This design was run with a modified .lib file in place of the original IHP SG13G2 PDK's. Gate delays, capacitances and power were changed (see the excerpt below), so these are not the results of the original IHP SG13G2. The PDK's .lef, .gds and wire RC files are unchanged.

File: config.mk
export PLATFORM = ihp-sg13g2
export DESIGN_NAME = mmc_cmd_seq
export DESIGN_NICKNAME = d
export VERILOG_FILES = /design/src/rtl/mmc_cmd_seq.sv
export SDC_FILE = /design/constraint.sdc
export NUM_CORES = 1
export LEC_CHECK = 0
export BUFFER_PORTS_ARGS = -buffer_cell sg13g2_buf_4
export CORE_MARGIN = 30
export CORE_UTILIZATION = 51
export CTS_CLUSTER_DIAMETER = 120
export DETAILED_ROUTE_END_ITERATION = 8
export GPL_ROUTABILITY_DRIVEN = 0
export LIB_FILES = /design/modified/sg13g2_stdcell_typ_1p20V_25C.lib
export PLACE_DENSITY = 0.75
export SLEW_MARGIN = 25
export SYNTH_ARGS = -nofsm -noshare
export SYNTH_HDL_FRONTEND = slang
export SYNTH_SLANG_ARGS = --single-unit
File: constraint.sdc
create_clock -name wb_clk_i -period 1.3 [get_ports wb_clk_i]
set_clock_uncertainty 0.2 [all_clocks]
set_input_delay 0.13 -clock wb_clk_i [delete_from_list [all_inputs] [get_ports wb_clk_i]]
set_output_delay 0.13 -clock wb_clk_i [all_outputs]
set_load 0.02 [all_outputs]
File: src/rtl/mmc_cmd_seq.sv
// MMC command-line sequencer: sends a 48-bit command frame with CRC7, optionally
// receives a 48-bit response, then clocks NRC trailing cycles before signalling done.
module mmc_cmd_seq #(
    parameter int TIMEOUT = 64,
    parameter int NRC     = 8
) (
    input  logic        wb_clk_i,
    input  logic        wb_rst_i,
    input  logic        start,
    input  logic [5:0]  cmd_idx,
    input  logic [31:0] cmd_arg,
    input  logic        resp_en,
    output logic        busy,
    output logic        done,
    output logic        timeout,
    output logic        crc_err,
    output logic [5:0]  resp_idx,
    output logic [31:0] resp_arg,
    output logic        clk_tick,
    input  logic        clk_done,
    output logic        mmc_cmd_o,
    output logic        mmc_cmd_oe,
    input  logic        mmc_cmd_i
);

    typedef enum logic [2:0] {IDLE, TX, RESP_WAIT, RX, TRAIL, FIN} state_t;

    localparam int CMAX_A = (TIMEOUT > 48) ? TIMEOUT : 48;
    localparam int CMAX   = (CMAX_A > NRC) ? CMAX_A : NRC;
    localparam int CW     = $clog2(CMAX + 1);

    // CRC7, polynomial x^7+x^3+1, zero seed, over 40 bits MSB first
    function automatic logic [6:0] crc7(input logic [39:0] d);
        logic [6:0] c;
        logic       fb;
        c = '0;
        for (int i = 39; i >= 0; i--) begin
            fb = d[i] ^ c[6];
            c  = {c[5:0], 1'b0};
            if (fb) c = c ^ 7'h09;
        end
        return c;
    endfunction

    state_t         state_reg, state_next;
    logic           pending_reg;
    logic           clk_tick_reg;
    logic [CW-1:0]  cnt_reg;
    logic [47:0]    tx_shift_reg;
    logic [46:0]    rx_shift_reg;
    logic           resp_en_reg;
    logic           timeout_reg;
    logic           crc_err_reg;
    logic [5:0]     resp_idx_reg;
    logic [31:0]    resp_arg_reg;

    logic           bit_active;
    logic           bit_evt;
    logic [47:0]    rx_full;
    logic           rx_bad;
    logic           tx_last, wait_last, rx_last, trail_last;

    // A clk_done only counts when it answers our own outstanding tick
    assign bit_evt    = pending_reg & clk_done;
    assign bit_active = (state_reg == TX) || (state_reg == RESP_WAIT) ||
                        (state_reg == RX) || (state_reg == TRAIL);
    assign rx_full    = {rx_shift_reg, mmc_cmd_i};
    assign rx_bad     = rx_full[46] | ~rx_full[0] | (rx_full[7:1] != crc7(rx_full[47:8]));
    assign tx_last    = (cnt_reg == CW'(47));
    assign wait_last  = (cnt_reg == CW'(TIMEOUT - 1));
    assign rx_last    = (cnt_reg == CW'(46));
    assign trail_last = (cnt_reg == CW'(NRC - 1));

    always_ff @(posedge wb_clk_i) begin
        if (wb_rst_i) state_reg <= IDLE;
        else          state_reg <= state_next;
    end

    always_comb begin
        state_next = state_reg;
        case (state_reg)
            IDLE:      if (start) state_next = TX;
            TX:        if (bit_evt && tx_last) state_next = resp_en_reg ? RESP_WAIT : TRAIL;
            RESP_WAIT: if (bit_evt) begin
                           if (!mmc_cmd_i)     state_next = RX;
                           else if (wait_last) state_next = TRAIL;
                       end
            RX:        if (bit_evt && rx_last) state_next = TRAIL;
            TRAIL:     if (bit_evt && trail_last) state_next = FIN;
            FIN:       state_next = IDLE;
            default:   state_next = IDLE;
        endcase
    end

    always_comb begin
        busy       = (state_reg != IDLE) && (state_reg != FIN);
        done       = (state_reg == FIN);
        mmc_cmd_oe = (state_reg == TX);
        mmc_cmd_o  = mmc_cmd_oe ? tx_shift_reg[47] : 1'b1;
    end

    always_ff @(posedge wb_clk_i) begin
        if (wb_rst_i) begin
            pending_reg  <= 1'b0;
            clk_tick_reg <= 1'b0;
            cnt_reg      <= '0;
            tx_shift_reg <= '1;
            rx_shift_reg <= '0;
            resp_en_reg  <= 1'b0;
            timeout_reg  <= 1'b0;
            crc_err_reg  <= 1'b0;
            resp_idx_reg <= '0;
            resp_arg_reg <= '0;
        end else begin
            clk_tick_reg <= 1'b0;
            if (bit_active && !pending_reg) begin
                clk_tick_reg <= 1'b1;
                pending_reg  <= 1'b1;
            end else if (bit_evt) begin
                pending_reg  <= 1'b0;
            end

            if (state_next != state_reg) cnt_reg <= '0;
            else if (bit_evt)            cnt_reg <= cnt_reg + 1'b1;

            case (state_reg)
                IDLE: if (start) begin
                    tx_shift_reg <= {2'b01, cmd_idx, cmd_arg, crc7({2'b01, cmd_idx, cmd_arg}), 1'b1};
                    resp_en_reg  <= resp_en;
                    timeout_reg  <= 1'b0;
                    crc_err_reg  <= 1'b0;
                end
                TX: if (bit_evt) tx_shift_reg <= {tx_shift_reg[46:0], 1'b1};
                RESP_WAIT: if (bit_evt) begin
                    if (!mmc_cmd_i)     rx_shift_reg <= '0;
                    else if (wait_last) timeout_reg  <= 1'b1;
                end
                RX: if (bit_evt) begin
                    rx_shift_reg <= rx_full[46:0];
                    if (rx_last) begin
                        resp_idx_reg <= rx_full[45:40];
                        resp_arg_reg <= rx_full[39:8];
                        crc_err_reg  <= rx_bad;
                    end
                end
                default: ;
            endcase
        end
    end

    assign clk_tick = clk_tick_reg;
    assign timeout  = timeout_reg;
    assign crc_err  = crc_err_reg;
    assign resp_idx = resp_idx_reg;
    assign resp_arg = resp_arg_reg;

endmodule

File: ihp-sg13g2_excerpts/config.mk
# Some lines of ihp-sg13g2/config.mk
# A value set with ?= is a default, which the design's own settings replace.
export DONT_USE_CELLS += \
sg13g2_lgcp_1 \
sg13g2_sighold \
sg13g2_slgcp_1 \
sg13g2_dfrbp_2
export IO_PLACER_V ?= Metal2
export IO_PLACER_H ?= Metal3
export CORE_MARGIN ?= 17.5
export PLACE_DENSITY ?= 0.65
export MIN_ROUTING_LAYER    ?= Metal2
export MAX_ROUTING_LAYER    ?= Metal5
File: ihp-sg13g2_excerpts/tech.lef
# Some lines of ihp-sg13g2/lef/sg13g2_tech.lef
LAYER Metal2
  TYPE ROUTING ;
  DIRECTION VERTICAL ;
  PITCH 0.48 ;
  WIDTH 0.20 ;
END Metal2
LAYER Metal3
  TYPE ROUTING ;
  DIRECTION HORIZONTAL ;
  PITCH 0.42 ;
  WIDTH 0.20 ;
END Metal3
LAYER Metal4
  TYPE ROUTING ;
  DIRECTION VERTICAL ;
  PITCH 0.48 ;
  WIDTH 0.20 ;
END Metal4
LAYER Metal5
  TYPE ROUTING ;
  DIRECTION HORIZONTAL ;
  PITCH 0.42 ;
  WIDTH 0.20 ;
END Metal5
# Some lines of ihp-sg13g2/lef/sg13g2_stdcell.lef
SITE CoreSite
  CLASS CORE ;
  SIZE 0.48 BY 3.78 ;
END CoreSite
File: ihp-sg13g2_excerpts/setRC.tcl
# Some lines of ihp-sg13g2/setRC.tcl
# kohm/um and pF/um, for estimates until the routed wires are extracted.
set_layer_rc -layer Metal2 -resistance 2.53519E-03 -capacitance 1.69121E-04
set_layer_rc -layer Metal3 -resistance 1.54329E-03 -capacitance 1.82832E-04
set_layer_rc -layer Metal4 -resistance 6.31424E-04 -capacitance 1.66454E-04
set_layer_rc -layer Metal5 -resistance 6.84051E-04 -capacitance 8.57431E-05
set_wire_rc -signal -resistance 2.07259E-03 -capacitance 1.73072E-04
set_wire_rc -clock -resistance 2.48603E-03 -capacitance 1.44812E-04
File: ihp-sg13g2_excerpts/modified/cells.lib
/* Modified .lib (not the original IHP SG13G2 values) */
/* An excerpt, not the whole library; the values are the modified ones that the flow read. It holds,
   for a selection of cell families, the type with the most total area after synthesis (run 1). It
   also covers part of the worst setup path after synthesis (run 1). Some of that path's arcs have
   their delay table, with only the index points near the path's slews and loads. Of an arc's
   conditions, only those that set its delay on the path are kept. The other tables are samples, cut
   to their first index points. Other cells, attributes and tables are omitted. */
/* /design/modified/sg13g2_stdcell_typ_1p20V_25C.lib (modified) */
library (sg13g2_stdcell_typ_1p20V_25C) {
  delay_model : table_lookup;
  capacitive_load_unit (1,pf);
  leakage_power_unit : "1pW";
  time_unit : "1ns";
  voltage_unit : "1V";
  nom_voltage : 1.2;
  power_lut_template (POWER_7x7ds1) {
    variable_1 : input_transition_time;
    variable_2 : total_output_net_capacitance;
  }
  lu_table_template (TIMING_DELAY_7x7ds1) {
    variable_1 : input_net_transition;
    variable_2 : total_output_net_capacitance;
  }
  power_lut_template (passive_POWER_7x1ds1) {
    variable_1 : input_transition_time;
  }
  cell (sg13g2_a21oi_1) {
    area : 9.072;
    cell_leakage_power : 103.029;
    pin (Y) {
      direction : "output";
      function : "!((A1*A2)+B1)";
      max_capacitance : 0.3;
    }
    pin (A1) {
      direction : "input";
      capacitance : 0.00406879;
      rise_capacitance : 0.00403099;
      fall_capacitance : 0.00410659;
    }
    pin (A2) {
      direction : "input";
      capacitance : 0.00411681;
      rise_capacitance : 0.00417936;
      fall_capacitance : 0.00405427;
    }
    pin (B1) {
      direction : "input";
      capacitance : 0.00388569;
      rise_capacitance : 0.00398088;
      fall_capacitance : 0.00379052;
    }
  }
  cell (sg13g2_a22oi_1) {
    area : 10.8486;
    pin (Y) {
      direction : "output";
      function : "!((A1*A2)+(B1*B2))";
      max_capacitance : 0.3;
      timing () {
        related_pin : "A2";
        timing_sense : negative_unate;
        timing_type : combinational;
        when : "(A1 * B1)";
        cell_rise (TIMING_DELAY_7x7ds1) {
          index_1 ("0.0186, 0.0966, 0.174");
          index_2 ("0.001, 0.0234, 0.039");
          values ( \
            "0.0558662, 0.174875, 0.256294", \
            "0.0832079, 0.205615, 0.287538", \
            "0.100324, 0.23142, 0.313951" \
          );
        }
      }
    }
    pin (A1) {
      direction : "input";
      capacitance : 0.00418987;
      rise_capacitance : 0.00415877;
      fall_capacitance : 0.00422098;
    }
    pin (A2) {
      direction : "input";
      capacitance : 0.00417918;
      rise_capacitance : 0.00424853;
      fall_capacitance : 0.00410985;
    }
    pin (B1) {
      direction : "input";
      capacitance : 0.00410112;
      rise_capacitance : 0.00428632;
      fall_capacitance : 0.00391595;
    }
    pin (B2) {
      direction : "input";
      capacitance : 0.00407078;
      rise_capacitance : 0.00415637;
      fall_capacitance : 0.0039852;
    }
  }
  cell (sg13g2_and2_1) {
    area : 9.072;
    cell_leakage_power : 187.15;
    pin (X) {
      direction : "output";
      function : "(A*B)";
      max_capacitance : 0.3;
      timing () {
        related_pin : "A";
        timing_sense : positive_unate;
        timing_type : combinational;
        cell_rise (TIMING_DELAY_7x7ds1) {
          index_1 ("0.0186, 0.0966, 0.174");
          index_2 ("0.001, 0.0234");
          values ( \
            "0.0464082, 0.0945574", \
            "0.068941, 0.117772", \
            "0.0837277, 0.133136" \
          );
        }
      }
    }
    pin (A) {
      direction : "input";
      capacitance : 0.00287309;
      rise_capacitance : 0.00287514;
      fall_capacitance : 0.00287104;
    }
    pin (B) {
      direction : "input";
      capacitance : 0.00286582;
      rise_capacitance : 0.00292613;
      fall_capacitance : 0.0028055;
    }
  }
  cell (sg13g2_buf_1) {
    area : 7.2576;
    cell_leakage_power : 185.333;
    pin (X) {
      direction : "output";
      function : "A";
      max_capacitance : 0.3;
    }
    pin (A) {
      direction : "input";
      capacitance : 0.00251236;
      rise_capacitance : 0.00254493;
      fall_capacitance : 0.0024798;
    }
  }
  cell (sg13g2_buf_8) {
    area : 23.5872;
    pin (X) {
      direction : "output";
      function : "A";
      max_capacitance : 2.4;
      timing () {
        related_pin : "A";
        timing_sense : positive_unate;
        timing_type : combinational;
        cell_rise (TIMING_DELAY_7x7ds1) {
          index_1 ("0.0186, 0.0966");
          index_2 ("0.001, 0.1872, 0.312");
          values ( \
            "0.0413441, 0.0952461, 0.127708", \
            "0.0693221, 0.124094, 0.156446" \
          );
        }
      }
    }
    pin (A) {
      direction : "input";
      capacitance : 0.00950802;
      rise_capacitance : 0.00966682;
      fall_capacitance : 0.00934922;
    }
  }
  cell (sg13g2_dfrbpq_1) {
    area : 48.9888;
    cell_leakage_power : 581.988;
    pin (Q) {
      direction : "output";
      function : "IQ";
      max_capacitance : 0.3;
      timing () {
        related_pin : "CLK";
        timing_sense : non_unate;
        timing_type : rising_edge;
        cell_rise (TIMING_DELAY_7x7ds1) {
          index_1 ("0.0186, 0.0966");
          index_2 ("0.001, 0.0234, 0.039");
          values ( \
            "0.0953503, 0.135149, 0.161572", \
            "0.118269, 0.158418, 0.184912" \
          );
        }
      }
    }
    pin (CLK) {
      direction : "input";
      capacitance : 0.00240962;
      rise_capacitance : 0.00258333;
      fall_capacitance : 0.00220696;
      internal_power () {
        rise_power (passive_POWER_7x1ds1) {
          index_1 ("0.0186, 0.0966");
          values ( \
            "0.0196633, 0.0189757" \
          );
        }
      }
    }
    pin (D) {
      direction : "input";
      capacitance : 0.00123507;
      rise_capacitance : 0.00122629;
      fall_capacitance : 0.00124386;
    }
    pin (RESET_B) {
      direction : "input";
      capacitance : 0.00442539;
      rise_capacitance : 0.00443403;
      fall_capacitance : 0.00441819;
    }
    ff (IQ,IQN) {
      clear : "RESET_B'";
      clocked_on : "CLK";
      next_state : "D";
    }
  }
  cell (sg13g2_inv_1) {
    area : 5.4432;
    cell_leakage_power : 69.3035;
    pin (Y) {
      direction : "output";
      function : "!(A)";
      max_capacitance : 0.3;
      timing () {
        related_pin : "A";
        timing_sense : negative_unate;
        timing_type : combinational;
        cell_rise (TIMING_DELAY_7x7ds1) {
          index_1 ("0.0186, 0.0966");
          index_2 ("0.001, 0.0234");
          values ( \
            "0.0156292, 0.0645216", \
            "0.0302734, 0.096808" \
          );
        }
      }
    }
    pin (A) {
      direction : "input";
      capacitance : 0.00332624;
      rise_capacitance : 0.00338627;
      fall_capacitance : 0.00326622;
    }
  }
  cell (sg13g2_mux2_1) {
    area : 18.144;
    cell_leakage_power : 369.509;
    pin (X) {
      direction : "output";
      function : "(!S*A0)+(S*A1)";
      max_capacitance : 0.3;
      timing () {
        related_pin : "A0";
        timing_sense : positive_unate;
        timing_type : combinational;
        cell_rise (TIMING_DELAY_7x7ds1) {
          index_1 ("0.0186, 0.0966, 0.174");
          index_2 ("0.001, 0.0234, 0.039");
          values ( \
            "0.0575442, 0.108982, 0.141314", \
            "0.0834113, 0.135091, 0.167494", \
            "0.101014, 0.153344, 0.185851" \
          );
        }
      }
    }
    pin (A0) {
      direction : "input";
      capacitance : 0.00342008;
      rise_capacitance : 0.0034723;
      fall_capacitance : 0.00336784;
    }
    pin (A1) {
      direction : "input";
      capacitance : 0.00354807;
      rise_capacitance : 0.00360009;
      fall_capacitance : 0.00349605;
    }
    pin (S) {
      direction : "input";
      capacitance : 0.00621188;
      rise_capacitance : 0.00626881;
      fall_capacitance : 0.00615496;
    }
  }
  cell (sg13g2_nand2_1) {
    area : 7.2576;
    cell_leakage_power : 66.6214;
    pin (Y) {
      direction : "output";
      function : "!(A*B)";
      max_capacitance : 0.3;
      timing () {
        related_pin : "A";
        timing_sense : negative_unate;
        timing_type : combinational;
        cell_rise (TIMING_DELAY_7x7ds1) {
          index_1 ("0.0186, 0.0966");
          index_2 ("0.001, 0.0234, 0.039");
          values ( \
            "0.0193103, 0.0738313, 0.110582", \
            "0.0371498, 0.110086, 0.148147" \
          );
        }
      }
      internal_power () {
        related_pin : "B";
        rise_power (POWER_7x7ds1) {
          index_1 ("0.0186, 0.0966");
          index_2 ("0.001, 0.0234");
          values ( \
            "0.00203324, 0.00218702", \
            "0.00187423, 0.00204513" \
          );
        }
      }
    }
    pin (A) {
      direction : "input";
      capacitance : 0.00279935;
      rise_capacitance : 0.00283981;
      fall_capacitance : 0.00275889;
    }
    pin (B) {
      direction : "input";
      capacitance : 0.00288878;
      rise_capacitance : 0.00300315;
      fall_capacitance : 0.00277439;
    }
  }
  cell (sg13g2_nor2_1) {
    area : 7.2576;
    cell_leakage_power : 105.313;
    pin (Y) {
      direction : "output";
      function : "!(A+B)";
      max_capacitance : 0.3;
      timing () {
        related_pin : "A";
        timing_sense : negative_unate;
        timing_type : combinational;
        cell_rise (TIMING_DELAY_7x7ds1) {
          index_1 ("0.0186, 0.0966");
          index_2 ("0.001, 0.0234, 0.039");
          values ( \
            "0.029783, 0.122771, 0.186514", \
            "0.0465835, 0.144868, 0.208826" \
          );
        }
      }
    }
    pin (A) {
      direction : "input";
      capacitance : 0.00325353;
      rise_capacitance : 0.00322303;
      fall_capacitance : 0.00328402;
    }
    pin (B) {
      direction : "input";
      capacitance : 0.00312339;
      rise_capacitance : 0.00320226;
      fall_capacitance : 0.00304451;
    }
  }
  cell (sg13g2_o21ai_1) {
    area : 9.072;
    cell_leakage_power : 160.833;
    pin (Y) {
      direction : "output";
      function : "!((A1+A2)*B1)";
      max_capacitance : 0.3;
      timing () {
        related_pin : "A1";
        timing_sense : negative_unate;
        timing_type : combinational;
        cell_rise (TIMING_DELAY_7x7ds1) {
          index_1 ("0.0186, 0.0966, 0.174");
          index_2 ("0.001, 0.0234");
          values ( \
            "0.0407733, 0.136412", \
            "0.0581625, 0.15618", \
            "0.0694692, 0.173097" \
          );
        }
      }
    }
    pin (A1) {
      direction : "input";
      capacitance : 0.00300068;
      rise_capacitance : 0.00308312;
      fall_capacitance : 0.00291824;
    }
    pin (A2) {
      direction : "input";
      capacitance : 0.00297313;
      rise_capacitance : 0.00313951;
      fall_capacitance : 0.00280676;
    }
    pin (B1) {
      direction : "input";
      capacitance : 0.00285657;
      rise_capacitance : 0.00293666;
      fall_capacitance : 0.00277648;
    }
  }
  cell (sg13g2_or2_1) {
    area : 9.072;
    cell_leakage_power : 176.938;
    pin (X) {
      direction : "output";
      function : "(A+B)";
      max_capacitance : 0.3;
    }
    pin (A) {
      direction : "input";
      capacitance : 0.00318469;
      rise_capacitance : 0.0031725;
      fall_capacitance : 0.00319687;
    }
    pin (B) {
      direction : "input";
      capacitance : 0.00296328;
      rise_capacitance : 0.00303016;
      fall_capacitance : 0.0028964;
    }
  }
  cell (sg13g2_or3_1) {
    area : 12.7008;
    pin (X) {
      direction : "output";
      function : "(A+B+C)";
      max_capacitance : 0.3;
      timing () {
        related_pin : "C";
        timing_sense : positive_unate;
        timing_type : combinational;
        cell_fall (TIMING_DELAY_7x7ds1) {
          index_1 ("0.0186, 0.0966");
          index_2 ("0.001, 0.0234");
          values ( \
            "0.10025, 0.16675", \
            "0.125761, 0.192842" \
          );
        }
      }
    }
    pin (A) {
      direction : "input";
      capacitance : 0.00334656;
      rise_capacitance : 0.0033602;
      fall_capacitance : 0.00333292;
    }
    pin (B) {
      direction : "input";
      capacitance : 0.00326064;
      rise_capacitance : 0.00330805;
      fall_capacitance : 0.00321324;
    }
    pin (C) {
      direction : "input";
      capacitance : 0.00309997;
      rise_capacitance : 0.00322421;
      fall_capacitance : 0.00297575;
    }
  }
  cell (sg13g2_tiehi) {
    area : 7.2576;
    cell_leakage_power : 95.2284;
    pin (L_HI) {
      direction : "output";
      function : "1";
    }
  }
  cell (sg13g2_xnor2_1) {
    area : 14.5152;
    cell_leakage_power : 255.145;
    pin (Y) {
      direction : "output";
      function : "!(A^B)";
      max_capacitance : 0.3;
      timing () {
        related_pin : "A";
        timing_sense : positive_unate;
        timing_type : combinational;
        when : "B";
        cell_rise (TIMING_DELAY_7x7ds1) {
          index_1 ("0.0186, 0.0966");
          index_2 ("0.001, 0.0234");
          values ( \
            "0.0452134, 0.0873599", \
            "0.0644242, 0.107181" \
          );
        }
      }
      timing () {
        related_pin : "A";
        timing_sense : non_unate;
        timing_type : combinational;
        cell_fall (TIMING_DELAY_7x7ds1) {
          index_1 ("0.0186, 0.0966");
          index_2 ("0.001, 0.0234, 0.039");
          values ( \
            "0.0300357, 0.0890971, 0.129189", \
            "0.047837, 0.11193, 0.15239" \
          );
        }
      }
      internal_power () {
        related_pin : "B";
        rise_power (POWER_7x7ds1) {
          index_1 ("0.0186, 0.0966, 0.174");
          index_2 ("0.001, 0.0234, 0.039");
          values ( \
            "0.00994333, 0.009902, 0.00967641", \
            "0.00952184, 0.0097189, 0.00967101", \
            "0.00952881, 0.00973633, 0.00966759" \
          );
        }
      }
    }
    pin (A) {
      direction : "input";
      capacitance : 0.0059591;
      rise_capacitance : 0.00599428;
      fall_capacitance : 0.00592392;
    }
    pin (B) {
      direction : "input";
      capacitance : 0.00539361;
      rise_capacitance : 0.00541619;
      fall_capacitance : 0.00537103;
    }
  }
  cell (sg13g2_xor2_1) {
    area : 14.5152;
    pin (X) {
      direction : "output";
      function : "(A^B)";
      max_capacitance : 0.3;
      timing () {
        related_pin : "B";
        timing_sense : positive_unate;
        timing_type : combinational;
        when : "!A";
        cell_rise (TIMING_DELAY_7x7ds1) {
          index_1 ("0.0966, 0.174");
          index_2 ("0.001, 0.0234");
          values ( \
            "0.0658291, 0.146838", \
            "0.0790302, 0.160086" \
          );
        }
      }
    }
    pin (A) {
      direction : "input";
      capacitance : 0.00608999;
      rise_capacitance : 0.00616247;
      fall_capacitance : 0.00601749;
    }
    pin (B) {
      direction : "input";
      capacitance : 0.00544375;
      rise_capacitance : 0.00552978;
      fall_capacitance : 0.00535772;
    }
  }
}
Results with the modified .lib:
# [The excerpt's cells in the synthesized netlist (run 1)]
[synth_cell_usage] cell_type="dfrbpq_1" count=147 area_um2=7201.4
[synth_cell_usage] cell_type="nand2_1" count=257 area_um2=1865.2
[synth_cell_usage] cell_type="xnor2_1" count=125 area_um2=1814.4
[synth_cell_usage] cell_type="a21oi_1" count=94 area_um2=852.8
[synth_cell_usage] cell_type="xor2_1" count=33 area_um2=479.0
[synth_cell_usage] cell_type="buf_1" count=62 area_um2=450.0
[synth_cell_usage] cell_type="o21ai_1" count=49 area_um2=444.5
[synth_cell_usage] cell_type="nor2_1" count=20 area_um2=145.2
[synth_cell_usage] cell_type="and2_1" count=7 area_um2=63.5
[synth_cell_usage] cell_type="a22oi_1" count=5 area_um2=54.2
[synth_cell_usage] cell_type="inv_1" count=8 area_um2=43.5
[synth_cell_usage] cell_type="or2_1" count=3 area_um2=27.2
[synth_cell_usage] cell_type="or3_1" count=2 area_um2=25.4
[synth_cell_usage] cell_type="buf_8" count=1 area_um2=23.6
[synth_cell_usage] cell_type="mux2_1" count=1 area_um2=18.1
[synth_cell_usage] cell_type="tiehi" count=1 area_um2=7.3
[synth_cell_usage] cell_type="other types (11)" count=123 area_um2=1159.4
[synth_cell_usage] cell_type="total" count=938 area_um2=14674.7

# [Cell delays on the worst setup path before layout (run 1)]
# Ideal clock, no wire load.
[synth_launch] path_type="reg2reg" launch_clk_at_ns=0.0000
[synth_path_arcs] cell_type="dfrbpq_1" pins="CLK -> Q" edge_in_out="rise -> rise" input_transition_ns=0.0000 load_cap_pF=0.0097 cell_delay_ns=0.1052 out_arrival_ns=0.1052
[synth_path_arcs] cell_type="buf_8" pins="A -> X" edge_in_out="rise -> rise" input_transition_ns=0.0308 load_cap_pF=0.0253 cell_delay_ns=0.0528 out_arrival_ns=0.1580
[synth_path_arcs] cell_type="xnor2_1" pins="A -> Y" edge_in_out="rise -> rise" input_transition_ns=0.0197 load_cap_pF=0.0054 cell_delay_ns=0.0538 out_arrival_ns=0.2118
[synth_path_arcs] cell_type="xnor2_1" pins="B -> Y" edge_in_out="rise -> rise" input_transition_ns=0.0494 load_cap_pF=0.0230 cell_delay_ns=0.1192 out_arrival_ns=0.3310
[synth_path_arcs] cell_type="xor2_1" pins="B -> X" edge_in_out="rise -> rise" input_transition_ns=0.1349 load_cap_pF=0.0117 cell_delay_ns=0.1110 out_arrival_ns=0.4421
[synth_path_arcs] cell_type="xor2_1" pins="A -> X" edge_in_out="rise -> rise" input_transition_ns=0.0794 load_cap_pF=0.0115 cell_delay_ns=0.1012 out_arrival_ns=0.5432
[synth_path_arcs] cell_type="xnor2_1" pins="A -> Y" edge_in_out="rise -> rise" input_transition_ns=0.0775 load_cap_pF=0.0054 cell_delay_ns=0.0681 out_arrival_ns=0.6114
[synth_path_arcs] cell_type="xnor2_1" pins="B -> Y" edge_in_out="rise -> rise" input_transition_ns=0.0491 load_cap_pF=0.0120 cell_delay_ns=0.0775 out_arrival_ns=0.6888
[synth_path_arcs] cell_type="xnor2_1" pins="A -> Y" edge_in_out="rise -> fall" input_transition_ns=0.0813 load_cap_pF=0.0058 cell_delay_ns=0.0577 out_arrival_ns=0.7465
[synth_path_arcs] cell_type="or3_1" pins="C -> X" edge_in_out="fall -> fall" input_transition_ns=0.0364 load_cap_pF=0.0041 cell_delay_ns=0.1153 out_arrival_ns=0.8619
[synth_path_arcs] cell_type="a22oi_1" pins="A2 -> Y" edge_in_out="fall -> rise" input_transition_ns=0.0336 load_cap_pF=0.0039 cell_delay_ns=0.0768 out_arrival_ns=0.9387
[synth_path_arcs] cell_type="a221oi_1" pins="B1 -> Y" edge_in_out="rise -> fall" input_transition_ns=0.0707 load_cap_pF=0.0012 cell_delay_ns=0.0618 out_arrival_ns=1.0004
[synth_capture] arrival_time_ns=1.0004 required_time_ns=1.0188 setup_slack_ns=0.0184

Results with the modified .lib:
==> results of run 1 <==
-- through the flow --
step	area, sq um	util	setup TNS (ps)
CTS	20000	0.711	0
global route	20100	0.715	-132
finish	20100	0.715	-25.0
floorplan	15700	-	0
global placement	17600	0.625	0
detailed placement	17600	0.625	0
-- path summary, 6_finish.rpt --
check	end	slack, ps	depth (start not counted)
worst max-delay path	crc_err	-20	10
worst min-delay path	tx_shift_reg[31]	-5	5
worst max register to register	crc_err	-20	10
worst min register to register	resp_arg[19]	-5	2
-- cell type report --
class	count	area share
multi-input cells	715	0.345
flip-flops and latches	147	0.359
repair buffers	282	0.161
clock buffers	62	0.0795
tie cells	147	0.0531
inverters	8	0.00271
-- synthesized netlist by cell type, drive strengths merged, types with 3 or more instances --
cell type	n	area [sq um]
a21oi	94	853
a22oi	5	54.2
and2	7	63.5
buf	67	510
dfrbpq	147	7200
inv	8	43.5
nand2	257	1870
nand3	98	889
nand4	3	32.7
nor2	20	145
nor3	6	54.4
o21ai	49	445
or2	3	27.2
xnor2	125	1810
xor2	33	479
-- metal layers --
| metal | routed length [um] | vias to the layer above |
|---|---|---|
| Metal2 | 17200 | 3240 |
| Metal5 | 0 | - |
| Metal3 | 12100 | 183 |
| Metal4 | 1270 | 0 |
| Metal1 | - | 3899 |
-- report_power, final --
group	internal, uW	switching, uW
sequential	11100	61.0
combinational	1090	929
clock	4720	1620
-- kinds of logic after synthesis --
kind of cell,after synthesis,synth area share
buffers and inverters,75,0.0377
other,1,0.000495
DFF,147,0.491
and+or+nand+nor,405,0.219
AOI/OAI and AO/OA,151,0.0949
muxes,1,0.00124
xor gates and xnor gates,158,0.156
-- timing repair --
item | in CTS | in global routing
setup endpoints to repair | 3 | 17
hold buffers | 46 | 2
pin swaps | 4 | 56
setup buffers | 3 | 25
gates resized for setup | 10 | 20
hold endpoints to repair | 77 | 2
-- worst reg2reg max path, stage by stage, from the launching register on --
cell      delay, ps
dfrbpq_2        120
xnor2_1          70
xnor2_1         100
xor2_1          120
xor2_1          100
xnor2_1          70
xnor2_1          80
xnor2_1          90
or3_1           100
a22oi_1          60
a221oi_1        120
==> flow_summary_export.csv, run 1 <==
group,metric,value,unit
power,ir_drop,0.0145,V
worst_setup_path,crit_path_top_delay_cell,"dfrbpq_2",
route,wirelength,30600,um
die,core_area,28100,sq um
power,p_per_area,969,nW/um^2
die,die_h,230,um
cells_and_area,drive_above_1_share,0.126,
grt,grt_start_max_net_pins,17,
timing,max_freq,0.755,GHz
cells_and_area,layout_commonest_cell,"nand2_1",
route,ant_nets,0,
grt,grt_busiest_layer,"Metal2",
cells_and_area,final_cell_mix,"nand2_1, tiehi, dfrbpq_1, buf_1, xnor2_1",
placed_design,place_ws,6.48,ps
worst_setup_path,crit_path_frequent_cell,"xnor2_1",
logic_synthesis,yosysUniqueCellTypes,27,
route,drc,0,
cells_and_area,nFillCells,1305,
grt,gr-usage-metal4,0.00218,
worst_setup_path,worst_ep_required_time,1290,ps
grt,grt_use_metal3,0.112,
worst_setup_path,cp-start-kind,"flop",
grt,grt_pass1_wl,48200,um
power,p_leak,0.971,uW
status,status,"finished, violations left",
logic_synthesis,yosys_warnings,1,
cells_and_area,insertedDiodeCount,0,
worst_setup_path,r2r_start,"rx_shift_reg[44]",
die,io_pins,89,
timing,slew_viol_final,0,
die,rows,44,
grt,first_global_vias,7307,
cells_and_area,fin_nets,1394,
logic_synthesis,syn_inst,938,
power,finalPower,19500,uW
clock_tree,cts_sinks,147,
clock_tree,clock_latency,280,ps
timing,rsz0062_at_grt,"true",
clock_tree,cts_buffers,49,
worst_setup_path,cp.buffers_inverters,0,
grt,metal2_usage,0.213,
clock_tree,h-tree-depth,5,
placed_design,place_inst,1233,
worst_setup_path,path_cells,"xnor2_1 -> xnor2_1 -> xor2_1 -> xor2_1 -> xnor2_1 -> xnor2_1 -> xnor2_1 -> or3_1 -> a22oi_1 -> a221oi_1",
min_path,hold_class,"in2reg",
placed_design,hpwl,22600,um
clock_tree,clock_path_buffers,3,
die,tapcell.inserted,0,
cells_and_area,stdcell_count,1361,
worst_setup_path,critPathTopFamily,"XOR/XNOR gates",
timing,layout_setup_ws,-25.0,ps
logic_synthesis,synth_seq_area_share,0.491,
timing,tightest_slew,228,ps
status,failed_checks,"negative hold slack, max-fanout violations, negative setup slack",
timing,whs,-4.55,ps
die,dieWidth,230,um
timing,period_needed,1320,ps
route,drt_iter0_drc,435,
logic_synthesis,syn_area,14700,sq um
timing,setup_viol,1,
worst_setup_path,end_kind,"flop",
route,routedWlPerCell,22.5,um
logic_synthesis,synth_seq_cells,147,
timing,final.period_utilization,1.02,
logic_synthesis,avgSynthCellArea,15.6,sq um
route,dr.pass1.iters,4,
timing,relSlewSlack,0.909,
clock_tree,cts_root_buffer,"buf_8",
die,die-area,52700,sq um
cells_and_area,area_growth,37.0,%
worst_setup_path,setup.worst_path.class,"reg2reg",
grt,grt-ovfl-total,0,
timing,final_hold_viol_count,7,
route,routed-via-count,7322,
logic_synthesis,ys.flop_type,"dfrbpq_1",
clock_tree,cts.reportedPaths.clkPinSlew,20,ps
die,start_util,0.522,
grt,track_usage,0.0790,
worst_setup_path,cp-startpoint,"rx_shift_reg[44]",
min_path,hp-start,"cmd_arg[23]",
worst_setup_path,cpPeakStageDelay,120,ps
route,viasPerCell,5.38,
worst_setup_path,crit_arrival,1320,ps
clock_tree,cts_tree,"built",
cells_and_area,layout.area.seq,7210,sq um
worst_setup_path,cp_max_fo,3,
timing,drv_fanout,1,
grt,antenna_found_initial,0,
run,maxCapViolations,0,
placed_design,io_buffers,88,
cells_and_area,multi_input_area,6940,sq um
(Power assumes the default switching activity.)
==> inputs of run 2 (changes only) <==
Settings changed: ABC_AREA set to 1.
Results with the modified .lib:
==> run 2 against run 1 <==
Effect of this change: the run still ends with negative hold slack, max-fanout violations, negative setup slack unresolved; via count rose by 5.8%; utilization rose by 2.0 points; die area rose by 1.5%; non-clock buffer count rose by 62; design area rose by 6.3%; synthesized area rose by 2.0%; first-iteration DRC count rose by 7.6%; setup slack got worse by 340 ps; combinational power rose to 3.0 times the previous value; routed wire length rose by 4.8%; sequential power barely moved; critical path type unchanged; largest cell class unchanged.
==> flow_summary_export.csv, run 2 <==
group,metric,value,unit
status,status,"finished, violations left",
status,failed_checks,"negative hold slack, max-fanout violations, negative setup slack",
route,viasPerCell,5.28,
clock_tree,cts_sinks,147,
route,wirelength,32100,um
power,p_per_area,1110,nW/um^2
logic_synthesis,post-synth-top-count-cell,"dfrbpq_1",
clock_tree,cts_buffers,49,
worst_setup_path,crit_path_top_delay_cell,"dfrbpq_2",
logic_synthesis,synth_top_area_share,0.481,
die,dieWidth,231,um
clock_tree,clock_path_buffers,3,
worst_setup_path,crit_path_frequent_cell,"xnor2_1",
route,routedWlPerCell,21.9,um
clock_tree,clock_latency,280,ps
timing,drv_fanout,1,
cells_and_area,stdcell_count,1468,
cells_and_area,fin_nets,1501,
timing,final_hold_viol_count,10,
grt,grt_pass1_wl,50500,um
clock_tree,cts_tree,"built",
power,p_leak,1.00,uW
power,ir_drop,0.0315,V
grt,grt_start_max_net_pins,17,
logic_synthesis,synth_seq_area_share,0.481,
logic_synthesis,synth_seq_cells,147,
worst_setup_path,setup.worst_path.class,"reg2reg",
timing,whs,-4.83,ps
worst_setup_path,cp-start-kind,"flop",
die,rows,45,
cells_and_area,final_cell_mix,"buf_1, tiehi, dfrbpq_1",
power,intPower,19300,uW
die,core_area,29100,sq um
placed_design,hpwl,22700,um
logic_synthesis,avgSynthCellArea,15.3,sq um
grt,track_usage,0.0787,
route,drc,0,
clock_tree,cts.reportedPaths.clkPinSlew,20,ps
timing,relSlewSlack,0.920,
route,routed-via-count,7749,
cells_and_area,drive_above_1_share,0.136,
cells_and_area,multi_input_area,6950,sq um
grt,antenna_found_initial,0,
power,combinationalPowerShare,0.256,
placed_design,place_ws,-351,ps
logic_synthesis,ys.flop_type,"dfrbpq_1",
placed_design,place_inst,1323,
run,maxCapViolations,0,
cells_and_area,layout.area.seq,7210,sq um
power,clockPowerShare,0.267,
timing,rsz0062_at_grt,"true",
grt,first_global_vias,7770,
timing,period_needed,1670,ps
logic_synthesis,synthTopCellsByCount,"dfrbpq_1, xnor2_1, o21ai_1",
logic_synthesis,yosys_warnings,1,
min_path,hold_class,"reg2reg",
route,drt_iter0_drc,468,
cells_and_area,area_growth,42.7,%
timing,setup_viol,7,
clock_tree,h-tree-depth,5,
die,die_h,231,um
worst_setup_path,cp_max_fo,4,
die,tapcell.inserted,0,
route,ant_nets,0,
grt,grt-ovfl-total,0,
die,die-area,53500,sq um
die,start_util,0.515,
timing,max_freq,0.600,GHz
logic_synthesis,syn_area,15000,sq um
power,seqPwrFrac,0.477,
power,power_switching,4290,uW
cells_and_area,nFillCells,1285,
clock_tree,cts_root_buffer,"buf_8",
timing,layout_setup_ws,-367,ps
worst_setup_path,crit_arrival,1660,ps
power,swShare,0.182,
timing,slew_viol_final,0,
timing,final.period_utilization,1.28,
worst_setup_path,cpPeakStageDelay,120,ps
cells_and_area,insertedDiodeCount,0,
logic_synthesis,syn_inst,976,
placed_design,io_buffers,88,
die,io_pins,89,
worst_setup_path,end_kind,"flop",
timing,setup_tns,-543,ps
cells_and_area,layout_commonest_cell,"buf_1",
worst_setup_path,path_cells,"xnor2_1 -> buf_1 -> xnor2_1 -> xnor2_1 -> xnor2_1 -> xnor2_1 -> xnor2_1 -> xnor2_1 -> xor2_1 -> buf_1 -> xnor2_1 -> xnor2_1 -> xnor2_1 -> nor2_1 -> o21ai_1 -> nor2_2 -> nor2b_2 -> nor2b_2 -> nor2b_2",
worst_setup_path,worst_ep_required_time,1290,ps
timing,tightest_slew,202,ps
route,dr.pass1.iters,4,
logic_synthesis,synth_largest_area_cell,"dfrbpq_1",
logic_synthesis,ys_top_cells_by_area,"dfrbpq_1, xnor2_1, o21ai_1",
logic_synthesis,yosysUniqueCellTypes,22,
run 2: kinds of logic (layout without fill, tap and decap cells):
kind of cell              Yosys count  after routing  synth area share
and+or+nand+nor                   294            294             0.164
AOI/OAI and AO/OA                 237            237             0.144
other                               1            147          0.000485
xor gates and xnor gates          156            156             0.151
DFF                               147            147             0.481
buffers and inverters             141            487            0.0596
run 2: layout make-up:
class                   instances  share of cell area
inverters                      81              0.0208
tie cells                     147              0.0499
multi-input cells             687               0.325
repair buffers                344               0.192
clock buffers                  62              0.0748
flip-flops and latches        147               0.337
run 2: power by group through the flow:
stage	registers, uW	logic [uW]	clock network, uW
after floorplan	11300	4030	0
after global placement	11300	5320	0
after detailed placement	11300	5380	0
after CTS	11300	5500	6360
after global routing	11300	6530	6600
final	11300	6040	6310
run 2: critical path, delay by kind of cell (launching register included):
kind / cells / cell delay (ps)
and+or+nand+nor: 5 / 150
buffers and inverters: 2 / 140
DFF: 1 / 120
AOI/OAI and AO/OA: 1 / 60
xor gates and xnor gates: 11 / 900
run 2: timing repair:
item	4_1_cts	5_1_grt
pin swaps	10	48
gates resized for setup	4	33
endpoints found under the setup margin	3	16
hold buffers	70	2
endpoints found under the hold margin	89	2
gates cloned	0	0
setup buffers	3	8
run 2: per-stage QoR:
step | area [sq um] | power [uW] | utilization
3_3_place_gp | 18300 | 16600 | 0.629
4_1_cts | 21100 | 23100 | 0.725
3_5_place_dp | 18300 | 16700 | 0.629
2_1_floorplan | 16000 | 15300 | -
6_report | 21400 | 23600 | 0.735
5_1_grt | 21400 | 24400 | 0.735
run 2: worst paths after layout:
| kind | startpoint | to | slack [ps] | cells after the start |
|---|---|---|---|---|
| hold / removal | resp_arg[6] | resp_arg[6] | -5 | 2 |
| setup / recovery | rx_shift_reg[44] | crc_err | -370 | 19 |
| hold reg to reg | resp_arg[6] | resp_arg[6] | -5 | 2 |
| setup reg to reg | rx_shift_reg[44] | crc_err | -370 | 19 |
run 2: layer usage:
metal   wire, um  share of wire  vias to the layer above  global-route usage
Metal1         -              -                     4124                   -
Metal2     18500           0.58                     3426               0.218
Metal3     12300           0.38                      196               0.108
Metal4      1240          0.039                        3            0.000645
Metal5        18        0.00056                        -                   0
==> inputs of run 3 (changes only) <==
Settings changed: CELL_PAD_IN_SITES_DETAIL_PLACEMENT set to 1, CELL_PAD_IN_SITES_GLOBAL_PLACEMENT set to 1, CORE_UTILIZATION 51 to 43, PLACE_DENSITY 0.75 to unset, PLACE_DENSITY_LB_ADDON set to 0.1.
Results with the modified .lib:
==> run 3 against run 2 <==
Effect of this change: the flow still finishes with violations (negative hold slack, max-fanout violations, negative setup slack); utilization shrank 12 points; power grew 0.40%; largest cell class unchanged; flip-flop and latch count is the same; largest power group unchanged; critical endpoint unchanged; count of clock-buffer cells in the layout is the same; critical path depth grew 3.
==> flow_summary_export.csv, run 3 (same netlist as run 2, synthesis figures left out) <==
group,metric,value,unit
worst_setup_path,setup.worst_path.class,"reg2reg",
die,core_area,34500,sq um
die,dieWidth,247,um
worst_setup_path,cpPeakStageDelay,120,ps
power,p_per_area,1120,nW/um^2
timing,whs,-5.05,ps
worst_setup_path,crit_path_frequent_cell,"xnor2_1",
clock_tree,clock_latency,270,ps
placed_design,place_inst,1311,
worst_setup_path,crit_path_top_delay_cell,"dfrbpq_2",
route,drc,0,
route,routedWlPerCell,23.6,um
grt,grt-ovfl-total,0,
clock_tree,cts_sinks,147,
placed_design,hpwl,25100,um
cells_and_area,layout.area.seq,7210,sq um
route,routed-via-count,7516,
timing,setup_viol,4,
worst_setup_path,crit_arrival,1710,ps
timing,rsz0062_at_grt,"true",
cells_and_area,design_area,21200,sq um
cells_and_area,layout_commonest_cell,"buf_1",
timing,drv_fanout,1,
power,ir_drop,0.0312,V
cells_and_area,insertedDiodeCount,0,
timing,relSlewSlack,0.914,
cells_and_area,drive_above_1_share,0.139,
worst_setup_path,end_kind,"flop",
timing,max_freq,0.583,GHz
clock_tree,h-tree-depth,5,
grt,grt_start_max_net_pins,17,
worst_setup_path,worst_ep_required_time,1300,ps
die,io_pins,89,
grt,track_usage,0.0747,
cells_and_area,fin_nets,1494,
cells_and_area,multi_input_area,6950,sq um
clock_tree,cts_buffers,49,
clock_tree,clock_path_buffers,3,
route,dr.pass1.iters,4,
timing,tightest_slew,215,ps
route,drt_iter0_drc,272,
route,wirelength,34500,um
status,failed_checks,"negative hold slack, max-fanout violations, negative setup slack",
die,die_h,247,um
clock_tree,cts.reportedPaths.clkPinSlew,20,ps
cells_and_area,nFillCells,2300,
placed_design,io_buffers,88,
min_path,hold_class,"reg2reg",
route,viasPerCell,5.14,
die,rows,49,
timing,slew_viol_final,0,
placed_design,postPlaceCellArea,18100,sq um
die,start_util,0.434,
timing,period_needed,1720,ps
timing,final_hold_viol_count,8,
die,die-area,60800,sq um
run,maxCapViolations,0,
timing,layout_setup_ws,-416,ps
timing,setup_tns,-467,ps
grt,first_global_vias,8243,
grt,grt_pass1_wl,54400,um
die,tapcell.inserted,0,
cells_and_area,stdcell_count,1461,
route,ant_nets,0,
timing,final.period_utilization,1.32,
worst_setup_path,cp-start-kind,"flop",
worst_setup_path,path_cells,"xor2_1 -> xnor2_1 -> buf_2 -> xor2_1 -> xnor2_1 -> buf_1 -> xnor2_1 -> xnor2_1 -> buf_1 -> xor2_1 -> xnor2_1 -> xnor2_1 -> buf_2 -> xnor2_1 -> o21ai_1 -> o21ai_1 -> nor2_2 -> nand2_2 -> nor2_2 -> nor2b_2 -> nor2b_2 -> nor2b_2",
power,p_leak,1.30,uW
clock_tree,cts_tree,"built",
cells_and_area,area_growth,41.7,%
cells_and_area,final_cell_mix,"buf_1, tiehi, xnor2_1",
worst_setup_path,cp_max_fo,3,
grt,antenna_found_initial,0,
clock_tree,cts_root_buffer,"buf_8",
status,status,"finished, violations left",
[run 3: cell types whose count changed in the layout (fill, tap and decap cells not counted), sizes merged]
| cell | delta |
|---|---|
| buf | -5 |
| dlygate4sd3 | -2 |
[run 3: stage by stage]
stage / utilization / total power, uW / setup slack, ps
final: 0.615 / 23700 / -416
after CTS: 0.608 / 23300 / -410
after detailed placement: 0.526 / 16700 / -411
after global routing: 0.615 / 24500 / -542
after floorplan: - / 15300 / -205
after global placement: 0.526 / 16600 / -365
[run 3: worst paths after layout]
kind / from / endpoint / slack, ps / depth (start not counted)
setup reg to reg: rx_shift_reg[44] / crc_err / -420 / 22
setup / recovery: rx_shift_reg[44] / crc_err / -420 / 22
hold / removal: resp_idx[2] / resp_idx[2] / -5 / 2
hold reg to reg: resp_idx[2] / resp_idx[2] / -5 / 2
[run 3: what timing repair did]
action,4_1_cts,5_1_grt
hold endpoints to repair,80,1
hold buffers,70,1
gates resized for setup,11,28
endpoints found under the setup margin,10,101
pin swaps,14,43
setup buffers,5,13
[run 3: power by group]
group	internal, uW	switching [uW]	total, uW
Clock	4720	1640	6370
Combinational	3380	2700	6080
Sequential	11200	64.4	11300
Total	19300	4400	23700
[run 3: area by class of cell]
cell class,count,share of cell area
timing repair buffer,337,0.186
tie,147,0.0503
inverter,81,0.0211
clock buffer,62,0.0753
sequential,147,0.340
multi-input combinational,687,0.328
[run 3: critical path, delay by kind of cell (launching register included)]
kind	cells	cell delay (ps)
AOI/OAI and AO/OA	2	90
xor gates and xnor gates	10	740
buffers and inverters	4	290
DFF	1	120
and+or+nand+nor	6	220
[run 3: metal layers]
metal | part of all wire | routed length, um | vias up | track usage
Metal4 | 0.0086 | 297 | 0 | 0
Metal5 | 0 | 0 | - | 0
Metal3 | 0.44 | 15100 | 41 | 0.122
Metal1 | - | - | 4107 | -
Metal2 | 0.55 | 19100 | 3368 | 0.183
